`src/rtl/ps2_pkg.sv`:
```
// Shared PS/2 command-path definitions: protocol bytes, arbiter states, response codes.
// Latency: n/a (constants and types only).
// Backpressure: n/a.
package ps2_pkg;

   // Mouse reply bytes the arbiter reacts to
   localparam logic [7:0] ACK_FA    = 8'hFA;
   localparam logic [7:0] RESEND_FE = 8'hFE;
   localparam logic [7:0] ERROR_FC  = 8'hFC;

   // Command arbiter states
   typedef enum logic [2:0] {
      ST_IDLE,
      ST_SEND,
      ST_WAIT_SENT,
      ST_WAIT_ACK,
      ST_RESP
   } state_t;

   // Completion codes returned with DONE
   typedef enum logic [1:0] {
      RESP_OK        = 2'b00,
      RESP_MOUSE_ERR = 2'b01,
      RESP_RETRY_EXH = 2'b10,
      RESP_RX_ERR    = 2'b11
   } resp_t;

endpackage

```
`src/rtl/ps2_rr_arb2.sv`:
```
// Two-way round-robin grant: the requester that was not served last wins a tie.
// Latency: combinational.
// Backpressure: a losing requester must hold its valid until granted.
module ps2_rr_arb2 (
   input  logic [1:0] valid,
   input  logic       last,
   output logic [1:0] grant
);

   // Requester 0 wins alone or on a tie after requester 1 was served; symmetric for 1
   always_comb begin
      grant    = 2'b00;
      grant[0] = valid[0] & (~valid[1] | last);
      grant[1] = valid[1] & (~valid[0] | ~last);
   end

endmodule

```
`src/rtl/ps2_cmd_arbiter.sv`:
```
// Shares one PS/2 transmitter/ack path between two requesters, with FE/timeout resend.
// Latency: SEND_BYTE one cycle after acceptance; DONE one cycle after the deciding ack byte.
// Backpressure: READY only in IDLE; one command in flight, the other requester holds VALID.
module ps2_cmd_arbiter
   import ps2_pkg::*;
#(
   parameter int ACK_TIMEOUT = 500000,
   parameter int MAX_RETRY   = 3,
   parameter int CNT_W       = 24
) (
   input  logic       CLK,
   input  logic       RESET,
   input  logic       REQ0_VALID,
   input  logic [7:0] REQ0_BYTE,
   output logic       REQ0_READY,
   output logic       REQ0_DONE,
   input  logic       REQ1_VALID,
   input  logic [7:0] REQ1_BYTE,
   output logic       REQ1_READY,
   output logic       REQ1_DONE,
   output logic [1:0] RESP_CODE,
   output logic       SEND_BYTE,
   output logic [7:0] BYTE_TO_SEND,
   input  logic       BYTE_SENT,
   output logic       READ_ENABLE,
   input  logic [7:0] BYTE_READ,
   input  logic [1:0] BYTE_ERROR_CODE,
   input  logic       BYTE_READY,
   output logic       BUSY
);

   localparam int               RTY_W    = (MAX_RETRY < 1) ? 1 : $clog2(MAX_RETRY + 1);
   localparam logic [RTY_W-1:0] RTY_MAX  = RTY_W'(MAX_RETRY);
   // The counter reaches ACK_TIMEOUT on the increment out of this value
   localparam logic [CNT_W-1:0] CNT_LAST = CNT_W'(ACK_TIMEOUT - 1);

   state_t           state_q, state_nxt;
   logic [CNT_W-1:0] cnt_q, cnt_nxt;
   logic [RTY_W-1:0] rty_q, rty_nxt;
   logic             owner_q, owner_nxt;
   logic             last_q, last_nxt;
   logic [7:0]       byte_nxt;
   logic [1:0]       code_nxt;
   logic [1:0]       grant;
   logic             idle;
   logic             accept;
   logic             retry_evt;

   assign idle = (state_q == ST_IDLE);

   ps2_rr_arb2 u_arb (
      .valid ({REQ1_VALID, REQ0_VALID}),
      .last  (last_q),
      .grant (grant)
   );

   assign REQ0_READY = idle & grant[0] & ~RESET;
   assign REQ1_READY = idle & grant[1] & ~RESET;
   assign accept     = REQ0_READY | REQ1_READY;

   // Next-state, counters and latched command/response fields
   always_comb begin
      state_nxt = state_q;
      cnt_nxt   = cnt_q;
      rty_nxt   = rty_q;
      owner_nxt = owner_q;
      last_nxt  = last_q;
      byte_nxt  = BYTE_TO_SEND;
      code_nxt  = RESP_CODE;
      retry_evt = 1'b0;

      case (state_q)
         ST_IDLE: begin
            if (accept) begin
               state_nxt = ST_SEND;
               byte_nxt  = grant[1] ? REQ1_BYTE : REQ0_BYTE;
               owner_nxt = grant[1];
               last_nxt  = grant[1];
               rty_nxt   = '0;
               cnt_nxt   = '0;
            end
         end

         // Transmitter completion is not looked at until WAIT_SENT
         ST_SEND: state_nxt = ST_WAIT_SENT;

         ST_WAIT_SENT: begin
            if (BYTE_SENT) begin
               state_nxt = ST_WAIT_ACK;
               cnt_nxt   = '0;
            end else if (cnt_q == CNT_LAST) begin
               retry_evt = 1'b1;
            end else begin
               cnt_nxt = cnt_q + CNT_W'(1);
            end
         end

         // Receive error beats any byte; any byte beats the timeout
         ST_WAIT_ACK: begin
            if (BYTE_ERROR_CODE != 2'b00) begin
               state_nxt = ST_RESP;
               code_nxt  = RESP_RX_ERR;
            end else if (BYTE_READY) begin
               if (BYTE_READ == ACK_FA) begin
                  state_nxt = ST_RESP;
                  code_nxt  = RESP_OK;
               end else if (BYTE_READ == RESEND_FE) begin
                  retry_evt = 1'b1;
               end else begin
                  state_nxt = ST_RESP;
                  code_nxt  = RESP_MOUSE_ERR;
               end
            end else if (cnt_q == CNT_LAST) begin
               retry_evt = 1'b1;
            end else begin
               cnt_nxt = cnt_q + CNT_W'(1);
            end
         end

         ST_RESP: state_nxt = ST_IDLE;

         default: state_nxt = ST_IDLE;
      endcase

      // Resend the same byte while attempts remain, otherwise give up
      if (retry_evt) begin
         if (rty_q < RTY_MAX) begin
            rty_nxt   = rty_q + RTY_W'(1);
            cnt_nxt   = '0;
            state_nxt = ST_SEND;
         end else begin
            state_nxt = ST_RESP;
            code_nxt  = RESP_RETRY_EXH;
         end
      end
   end

   // State, datapath and registered outputs (outputs decoded from next state)
   always_ff @(posedge CLK) begin
      if (RESET) begin
         state_q      <= ST_IDLE;
         cnt_q        <= '0;
         rty_q        <= '0;
         owner_q      <= 1'b0;
         last_q       <= 1'b1;
         BYTE_TO_SEND <= 8'h00;
         RESP_CODE    <= RESP_OK;
         SEND_BYTE    <= 1'b0;
         READ_ENABLE  <= 1'b0;
         BUSY         <= 1'b0;
         REQ0_DONE    <= 1'b0;
         REQ1_DONE    <= 1'b0;
      end else begin
         state_q      <= state_nxt;
         cnt_q        <= cnt_nxt;
         rty_q        <= rty_nxt;
         owner_q      <= owner_nxt;
         last_q       <= last_nxt;
         BYTE_TO_SEND <= byte_nxt;
         RESP_CODE    <= code_nxt;
         SEND_BYTE    <= (state_nxt == ST_SEND);
         READ_ENABLE  <= (state_nxt == ST_WAIT_ACK);
         BUSY         <= (state_nxt != ST_IDLE);
         REQ0_DONE    <= (state_nxt == ST_RESP) & ~owner_nxt;
         REQ1_DONE    <= (state_nxt == ST_RESP) & owner_nxt;
      end
   end

endmodule
```
`config.mk`:
```
export PLATFORM = ihp-sg13g2
export DESIGN_NAME = ps2_cmd_arbiter
export DESIGN_NICKNAME = d
export VERILOG_FILES = /design/src/rtl/ps2_pkg.sv /design/src/rtl/ps2_rr_arb2.sv /design/src/rtl/ps2_cmd_arbiter.sv
export SDC_FILE = /design/constraint.sdc
export NUM_CORES = 1
export LEC_CHECK = 0
export ABC_AREA = 1
export BUFFER_PORTS_ARGS = -buffer_cell sg13g2_buf_1
export CELL_PAD_IN_SITES_DETAIL_PLACEMENT = 0
export CELL_PAD_IN_SITES_GLOBAL_PLACEMENT = 2
export CORE_MARGIN = 20
export CORE_UTILIZATION = 35
export DETAILED_ROUTE_END_ITERATION = 10
export PLACE_DENSITY = 0.85
export SLEW_MARGIN = 10
export SYNTH_ARGS = -nofsm -noshare
export SYNTH_HDL_FRONTEND = slang
export SYNTH_SLANG_ARGS = --single-unit
```
`constraint.sdc`:
```
create_clock -name CLK -period 1.5 [get_ports CLK]
set_input_delay 0.225 -clock CLK [delete_from_list [all_inputs] [get_ports CLK]]
set_output_delay 0.225 -clock CLK [all_outputs]
set_load 0.01 [all_outputs]
```
==> reports/results.ini, run 1 <==
[timing]
drv_fanout = 0
skew_ps = 7.15
layout_min_cycle_time_ps = 1350
max-slew-margin-rel_pct = 91.5
worst_pin_slew_ps = 214
finalSetupViolCount = 0
min_period_over_period_pct = 90.3
final_hold_viol_count = 0
setup_slack_ps = 145
fmax_mhz = 738
rsz0062_at_grt = true
whs_ps = 206
maxSlewViolCount = 0

[clock_network]
postCtsSetupBuffers = 0
postCtsHoldBufs = 0
clk_path_buf_depth = 2
path_clk_slew_ps = 40
cts_made_buffers = 9
cts_root_buffer = buf_4
htree_num_levels = 3
clock-sinks = 46
post_cts_resized = 0
cts_tree = built
clk_latency_ps = 230

[setup_path]
regToRegSetupSlack_ps = 150
path_delay_family = simple AND/OR/NAND/NOR gates
worst_ep_arrival_time_ps = 1460
worstSetupStartpointType = register
ff2ff_path_depth = 9
crit_start = cnt_q[0]
endpoint = cnt_q[22]
reg2reg_to = cnt_q[22]
path_depth = 9
end_kind = register
critPathKind = reg -> reg
path_buf_inv = 1
worstPathMaxFanout = 5
max_stage_delay_ps = 220
cp_slowest_cell = dfrbpq_1
cp.required_ps = 1610
cp_cell_sequence = nand2_2 -> nor3_2 -> nand4_1 -> buf_1 -> nor3_2 -> nand4_1 -> nand2_1 -> nand3_1 -> nor2b_1
r2r_start = cnt_q[0]

[placement]
dp_slack_ps = 104
dp_hpwl_um = 7950
place_area_sq_um = 5630
portBuffers = 48
place_congestion = 0.537

[yosys]
synth.distinct_cells = 25
ys_ff_latch = 46
yosysSeqAreaShare_pct = 47.2
netlist_top_cells_count = nand2_1 (50), dfrbpq_1 (46), inv_1 (41), nor2_1 (41), a21oi_1 (38)
ys.flop_type = dfrbpq_1
synth_top_area_share_pct = 47.2
yosysMostFrequentCell = nand2_1
syn_avg_cell_area_sq_um = 13.7
yosysWarnings = 1
synthCells = 348
yosysTopAreaCell = dfrbpq_1
ys_top_cells_by_area = dfrbpq_1 (47%), nand2_1 (7.6%), a21oi_1 (7.2%), nor2_1 (6.2%), inv_1 (4.7%)
synthesis.area_sq_um = 4770

[detailed_routing]
vias = 2518
dr.pass1.iters = 4
drt-metal2-wl_um = 5010
drcViolationCount = 0
wl_metal4_um = 173
ant_nets = 0
drt_iter0_drc = 114
routed_wl_um = 9690
routed-wl-metal3_um = 4500
via_per_inst = 5.27
drt-wirelength-per-cell_um = 20.3

[pwr]
internal_power_w = 0.00204
p_comb_share_pct = 11.3
power_frac_seq_pct = 68.8
powerDensity_nw_per_um2 = 435
power_leakage_nw = 471
switchingPower_w = 0.000475
clockPowerShare_pct = 19.9
swShare_pct = 18.9
max-vdd-ir-drop_mv = 6.22

[die]
initial_core_util_pct = 36.2
die_area_sq_um = 24600
taps = 0
fp.dieW_um = 157
fp.coreArea_sq_um = 13200
rows = 30
die_h_um = 157
ios = 49

[layout]
drive_above_1_share_pct = 6.49
fin_area_sq_um = 5790
antenna_cells = 0
fin_util_pct = 43.9
fin_nets = 510
area_growth_pct = 21.3

[outcome]
status = complete, no violations

[global_routing]
grt_overflow = 0
grt_util_all_layers_pct = 5.76
antenna_found_initial = 0
grt_pass1_wl_um = 15800
grt_max_degree = 9
grt_pass1_vias = 2689

[min_path]
hold_path.class = in -> reg

[flow_run]
cap_violations = 0

-- layer usage --
metal	vias up	global-route usage, %	share of wire [%]
Metal2	1074	13.8	52
Metal4	0	0	1.8
Metal5	-	0	0
Metal1	1410	-	-
Metal3	34	9.69	46
-- worst min-delay path: stages --
cell     delay, ps
buf_1           50
a21oi_1         70
a21oi_1         60
-- how the worst min path moves through the flow --
stage                  from              end  slack (ps)  depth (start not counted)
2_1_floorplan     cnt_q[15]        cnt_q[15]         270                          2
3_3_place_gp      cnt_q[15]        cnt_q[15]         280                          2
3_5_place_dp      cnt_q[15]        cnt_q[15]         290                          2
4_1_cts        REQ1_BYTE[7]  BYTE_TO_SEND[7]         190                          3
5_1_grt        REQ1_BYTE[3]  BYTE_TO_SEND[3]         200                          3
6_report       REQ1_BYTE[1]  BYTE_TO_SEND[1]         210                          3
-- registers in the layout (all words and copies together), names as in the netlist --
name / cells
REQ0_DONE: 1
BYTE_TO_SEND: 8
owner_q: 1
RESP_CODE: 2
SEND_BYTE: 1
BUSY: 1
cnt_q: 24
last_q: 1
rty_q: 2
REQ1_DONE: 1
READ_ENABLE: 1
state_q: 3
-- logic make-up (layout without fill, tap and decap cells) --
family          count (synthesis)  in the layout  synth area share (%)
compound gates                 72             72                  14.2
buf+inv                        50            135                  6.12
flops                          46             46                  47.2
other cells                     1             46                 0.152
simple gates                  179            179                  32.3
-- through the flow --
step	setup TNS (ps)	total power, W	std cells
floorplan	0	0.00192	393
global placement	0	0.00204	467
detailed placement	0	0.00204	467
CTS	0	0.00254	478
global route	-2.75	0.00264	478
finish	0	0.00252	478
-- power by group through the flow --
stage | registers, W | clock network, W | logic (W)
floorplan | 0.00176 | 0 | 0.000162
global placement | 0.00175 | 0 | 0.000284
detailed placement | 0.00175 | 0 | 0.000282
CTS | 0.00173 | 0.000527 | 0.000284
global route | 0.00173 | 0.000580 | 0.000324
finish | 0.00173 | 0.000500 | 0.000284
-- placed cells by master, fill, tap and decap left out, types with 6 or more instances in the layout --
cell and count:
nor4_1 6, inv_1 43, a21oi_1 38, nor3_1 17, a22oi_1 7, nand2_2 7, nor2b_1 15, nand2_1 48
buf_4 10, nor2_1 41, tiehi 46, o21ai_1 24, dfrbpq_1 46, nand4_1 6, nand3_1 19, buf_1 78
-- final cells by class --
type | count | area [sq um]
Clock buffer | 9 | 131
Clock inverter | 2 | 10.9
Fill cell | 856 | 7380
Inverter | 44 | 245
Multi-Input combinational cell | 251 | 2220
Sequential cell | 46 | 2250
Tie cell | 46 | 334
Timing Repair Buffer | 80 | 590
Power figures use the tool's default switching activity.
==> inputs of run 2 (changes only) <==
--- a/config.mk
+++ b/config.mk
@@ -7,12 +7,14 @@
 export LEC_CHECK = 0
 export ABC_AREA = 1
 export BUFFER_PORTS_ARGS = -buffer_cell sg13g2_buf_1
-export CELL_PAD_IN_SITES_DETAIL_PLACEMENT = 0
+export CELL_PAD_IN_SITES_DETAIL_PLACEMENT = 2
 export CELL_PAD_IN_SITES_GLOBAL_PLACEMENT = 2
 export CORE_MARGIN = 20
 export CORE_UTILIZATION = 35
+export CTS_BUF_LIST = sg13g2_buf_8
 export DETAILED_ROUTE_END_ITERATION = 10
 export PLACE_DENSITY = 0.85
+export SKIP_LAST_GASP = 1
 export SLEW_MARGIN = 10
 export SYNTH_ARGS = -nofsm -noshare
 export SYNTH_HDL_FRONTEND = slang
==> reports/results.ini, run 2 (synthesized netlist as in run 1, its figures left out) <==
[timing]
fmax_mhz = 710  ; -3.8%
finalSetupViolCount = 0  ; unchanged
whs_ps = 265  ; +58.7 ps
maxSlewViolCount = 0  ; unchanged
skew_ps = 3.09  ; -4.05 ps
worst_pin_slew_ps = 226  ; +11.7 ps
setup_slack_ps = 91.5  ; -53.7 ps
layout_min_cycle_time_ps = 1410  ; +53.7 ps
max-slew-margin-rel_pct = 91.0  ; -0.47 points
drv_fanout = 0  ; unchanged
final_hold_viol_count = 0  ; unchanged
min_period_over_period_pct = 93.9  ; +3.6 points

[min_path]
min_from = REQ1_BYTE[6]
hold_path_depth = 3  ; unchanged
hold_path.class = in -> reg
hold_path_end = BYTE_TO_SEND[6]

[die]
taps = 0  ; unchanged
rows = 30  ; unchanged
initial_core_util_pct = 36.2  ; unchanged
die_h_um = 157  ; unchanged
ios = 49  ; unchanged
die_area_sq_um = 24600  ; unchanged
fp.dieW_um = 157  ; unchanged
fp.coreArea_sq_um = 13200  ; unchanged

[layout]
ff_latch_area_sq_um = 2260  ; +0.16%
n_fill_cell = 939  ; +9.7%
antenna_cells = 0  ; unchanged
drive_above_1_share_pct = 8.26  ; +1.8 points
largest_reg_flops = 24  ; unchanged
final_common_cell = buf_1
multi_input_area_sq_um = 2230  ; +0.33%
layout_common_cells = buf_1 (79), nand2_1 (47), tiehi (46), dfrbpq_1 (44), inv_1 (43)
reg_top3 = cnt_q: 24 flops, BYTE_TO_SEND: 8 flops, state_q: 3 flops
fin_nets = 516  ; +1.2%
area_growth_pct = 24.7
largest-register = cnt_q

[global_routing]
grt_max_degree = 9  ; unchanged
grt_util_all_layers_pct = 7.09  ; +1.3 points
grt_pass1_wl_um = 19300  ; +23%
grt_overflow = 0  ; unchanged
antenna_found_initial = 0  ; unchanged
grt_pass1_vias = 2964  ; +10%

[flow_run]
cap_violations = 0  ; unchanged

[setup_path]
reg2reg_to = cnt_q[22]
regToRegSetupSlack_ps = 90  ; -50 ps
worst_ep_arrival_time_ps = 1470  ; about the same
ff2ff_path_depth = 10  ; +1
cp.required_ps = 1560  ; -50 ps
r2r_start = cnt_q[0]
end_kind = register
cp_slowest_cell = dfrbpq_2
critPathKind = reg -> reg
cp_cell_sequence = nand2_2 -> nor3_2 -> nand4_1 -> buf_2 -> nor3_2 -> nand4_1 -> buf_2 -> nand2_1 -> nand2_1 -> nor2b_1
worstPathMaxFanout = 5  ; unchanged
max_stage_delay_ps = 200  ; -20 ps
worstSetupStartpointType = register

[clock_network]
cts_tree = built
path_clk_slew_ps = 30  ; about the same
clock-sinks = 46  ; unchanged
clk_path_buf_depth = 2  ; unchanged
postCtsHoldBufs = 0  ; unchanged
htree_num_levels = 3  ; unchanged
cts_made_buffers = 9  ; unchanged
clk_latency_ps = 180  ; -50 ps
cts_root_buffer = buf_8

[detailed_routing]
drt-wirelength-per-cell_um = 25.3  ; +25%
dr.pass1.iters = 4  ; unchanged
ant_nets = 0  ; unchanged
vias = 2695  ; +7.0%
drt_iter0_drc = 163  ; +43%
drcViolationCount = 0  ; unchanged
routed_wl_um = 12200  ; +26%
via_per_inst = 5.57  ; +5.7%

[placement]
dp_hpwl_um = 9670  ; +22%
dp_slack_ps = 34.2  ; -70.0 ps
portBuffers = 48  ; unchanged
place_congestion = 0.537  ; unchanged

[pwr]
power_leakage_nw = 456  ; -3.1%
power_w = 0.00282  ; +12%
max-vdd-ir-drop_mv = 9.84  ; +58%
powerDensity_nw_per_um2 = 474  ; +9.0%

[outcome]
status = complete, no violations

[run 2: worst max-delay path by stage]
stage                  from        end
6_report           cnt_q[0]  cnt_q[22]
3_5_place_dp   BYTE_READ[7]   cnt_q[9]
2_1_floorplan  BYTE_READ[7]  cnt_q[17]
4_1_cts           cnt_q[11]  cnt_q[22]
3_3_place_gp      cnt_q[11]   cnt_q[3]
5_1_grt            cnt_q[0]  cnt_q[22]
[run 2: repair_timing]
| item | CTS | global route |
|---|---|---|
| endpoints found under the setup margin | 0 | 27 |
| resized for setup | 0 | 14 |
| setup buffers | 0 | 6 |
[run 2: layout make-up]
class,instances,share of cell area [%]
Multi-Input combinational cell,251,37.5
Clock inverter,2,0.183
Timing Repair Buffer,86,11.0
Clock buffer,9,3.57
Inverter,44,4.12
Sequential cell,46,37.9
Tie cell,46,5.61
[run 2: metal layers]
| layer | global-route usage [%] | vias up | wire length [um] |
|---|---|---|---|
| Metal3 | 10.3 | 22 | 4990 |
| Metal4 | 0 | 0 | 97 |
| Metal2 | 19.2 | 1248 | 7130 |
| Metal5 | 0 | - | 0 |
| Metal1 | - | 1425 | - |
[run 2: metrics by stage]
step	setup TNS [ps]	area [sq um]	util (%)	std cells
after floorplan	0	5100	-	393
after global placement	0	5630	42.8	467
after detailed placement	0	5630	42.8	467
after CTS	0	5860	44.5	478
after global routing	-73.7	5950	45.2	484
final	0	5950	45.2	484
[run 2: critical path: cells and delay by family, from the launching register on]
kind | cells | cell delay, ps
flip-flops | 1 | 200
AND/OR/NAND/NOR | 8 | 830
buffers and inverters | 2 | 260
[run 2: power by group]
group | switching [W] | internal (W)
Sequential | 0.0000173 | 0.00172
Clock | 0.000328 | 0.000445
Combinational | 0.000200 | 0.000105
==> inputs of run 3 (changes only) <==
--- a/config.mk
+++ b/config.mk
@@ -6,14 +6,14 @@
 export NUM_CORES = 1
 export LEC_CHECK = 0
 export ABC_AREA = 1
-export BUFFER_PORTS_ARGS = -buffer_cell sg13g2_buf_1
 export CELL_PAD_IN_SITES_DETAIL_PLACEMENT = 2
 export CELL_PAD_IN_SITES_GLOBAL_PLACEMENT = 2
 export CORE_MARGIN = 20
 export CORE_UTILIZATION = 35
 export CTS_BUF_LIST = sg13g2_buf_8
 export DETAILED_ROUTE_END_ITERATION = 10
-export PLACE_DENSITY = 0.85
+export DONT_BUFFER_PORTS = 1
+export PLACE_DENSITY = 0.78
 export SKIP_LAST_GASP = 1
 export SLEW_MARGIN = 10
 export SYNTH_ARGS = -nofsm -noshare
==> reports/results.ini, run 3 (synthesized netlist as in run 1, its figures left out) <==
[outcome]
status = complete, no violations

[timing]
max-slew-margin-rel_pct = 90.8  ; -0.16 points
setup_tns_ps = 0  ; unchanged
min_period_over_period_pct = 93.6  ; -0.30 points
fmax_mhz = 712  ; +0.32%
maxSlewViolCount = 0  ; unchanged
layout_min_cycle_time_ps = 1400  ; -4.52 ps
whs_ps = 98.7  ; -166 ps
drv_fanout = 0  ; unchanged
finalSetupViolCount = 0  ; unchanged
final_hold_viol_count = 0  ; unchanged
skew_ps = 5.34  ; +2.24 ps
worst_pin_slew_ps = 230  ; +3.96 ps

[min_path]
hold_path.class = in -> reg

[die]
ios = 49  ; unchanged
taps = 0  ; unchanged
die_h_um = 157  ; unchanged
fp.coreArea_sq_um = 13200  ; unchanged
rows = 30  ; unchanged
fp.dieW_um = 157  ; unchanged
initial_core_util_pct = 36.2  ; unchanged
die_area_sq_um = 24600  ; unchanged

[setup_path]
cp.required_ps = 1550  ; about the same
max_stage_delay_ps = 200  ; about the same
cp_cell_sequence = nand2_2 -> nor3_2 -> buf_2 -> nand4_1 -> buf_2 -> nor3_2 -> nand4_1 -> nand2_1 -> nand3_1 -> nor2b_1
worst_ep_arrival_time_ps = 1460  ; about the same
worstSetupStartpointType = register
cp_slowest_cell = dfrbpq_2
regToRegSetupSlack_ps = 100  ; about the same
worstPathMaxFanout = 5  ; unchanged
critPathKind = reg -> reg
end_kind = register

[pwr]
max-vdd-ir-drop_mv = 8.71  ; -12%
swShare_pct = 18.9  ; -0.42 points
powerDensity_nw_per_um2 = 493  ; +4.1%
power_frac_seq_pct = 63.1  ; +1.4 points
internal_power_w = 0.00225  ; -0.92%
power_leakage_nw = 475  ; +4.0%
clockPowerShare_pct = 27.8  ; +0.3 points
p_comb_share_pct = 9.0  ; -1.8 points
switchingPower_w = 0.000525  ; -3.6%

[layout]
layout_common_cells = tiehi (46), nand2_1 (46), dfrbpq_1 (44), inv_1 (43)
antenna_cells = 0  ; unchanged
reg_top3 = cnt_q: 24 flops, BYTE_TO_SEND: 8 flops, state_q: 3 flops
largest_reg_flops = 24  ; unchanged
drive_above_1_share_pct = 9.79  ; +1.5 points
largest-register = cnt_q
fin_nets = 471  ; -8.7%
area_growth_pct = 18.1

[flow_run]
cap_violations = 0  ; unchanged

[clock_network]
clk_latency_ps = 180  ; about the same
path_clk_slew_ps = 30  ; about the same
cts_tree = built
cts_root_buffer = buf_8
cts_made_buffers = 9  ; unchanged
htree_num_levels = 3  ; unchanged
clk_path_buf_depth = 2  ; unchanged
postCtsHoldBufs = 0  ; unchanged
clock-sinks = 46  ; unchanged

[placement]
place_congestion = 0.535  ; -0.43%
portBuffers = 0  ; -100%
dp_hpwl_um = 9020  ; -6.7%

[global_routing]
grt_max_degree = 9  ; unchanged
grt_pass1_vias = 2714  ; -8.4%
antenna_found_initial = 0  ; unchanged
grt_overflow = 0  ; unchanged
grt_pass1_wl_um = 17700  ; -8.3%
grt_util_all_layers_pct = 6.49  ; -0.61 points

[detailed_routing]
vias = 2480  ; -8.0%
drt-wirelength-per-cell_um = 26.0  ; +3.1%
ant_nets = 0  ; unchanged
via_per_inst = 5.65  ; +1.5%
routed_wl_um = 11400  ; -6.5%
drcViolationCount = 0  ; unchanged
dr.pass1.iters = 4  ; unchanged
drt_iter0_drc = 107  ; -34%

run 3: through the flow:
stage                     cell area, sq um  instances  setup slack [ps]  power (W)  utilization [%]
after floorplan                       5100        393               306    0.00192                -
after global placement                5260        413              85.4    0.00200             39.9
after detailed placement              5260        413              27.6    0.00201             39.9
after CTS                             5480        424              12.5    0.00280             41.6
after global routing                  5630        439             -14.4    0.00289             42.8
final                                 5630        439              96.1    0.00278             42.8
run 3: final timing paths:
path | startpoint | depth (start not counted) | endpoint
hold / removal | RESET | 1 | RESP_CODE[1]
setup reg to reg | cnt_q[0] | 10 | cnt_q[22]
setup / recovery | cnt_q[0] | 10 | cnt_q[22]
hold reg to reg | cnt_q[15] | 2 | cnt_q[15]
run 3: timing repair:
| action | 4_1_cts | 5_1_grt |
|---|---|---|
| setup buffers | 0 | 15 |
| pin swaps | 0 | 6 |
| gates resized for setup | 1 | 13 |
| endpoints found under the setup margin | 1 | 30 |
run 3: metal layers:
layer   vias to the layer above  wire length [um]  share of wire [%]  GRT usage, %
Metal5                        -                 0                  0             0
Metal4                        0               142                1.2             0
Metal3                       17              5140                 45          10.2
Metal2                     1134              6150                 54          16.4
Metal1                     1329                 -                  -             -
run 3: critical path: cells and delay by family, from the launching register on:
kind / cells / cell delay, ps
DFF: 1 / 200
and+or+nand+nor: 8 / 850
buffers and inverters: 2 / 230
run 3: cell type report:
type                       instances  area, sq um
tie                               46          334
timing repair buffer              41          330
fill                             936         7540
clock inverter                     2         10.9
inverter                          44          245
clock buffer                       9          212
multi-input combinational        251         2240
sequential                        46         2260
run 3: power by group through the flow:
stage	Sequential (W)	Combinational, W	Clock, W
3_3_place_gp	0.00177	0.000228	0
3_5_place_dp	0.00177	0.000235	0
6_report	0.00175	0.000251	0.000773
4_1_cts	0.00176	0.000237	0.000804
5_1_grt	0.00176	0.000287	0.000847
2_1_floorplan	0.00176	0.000162	0
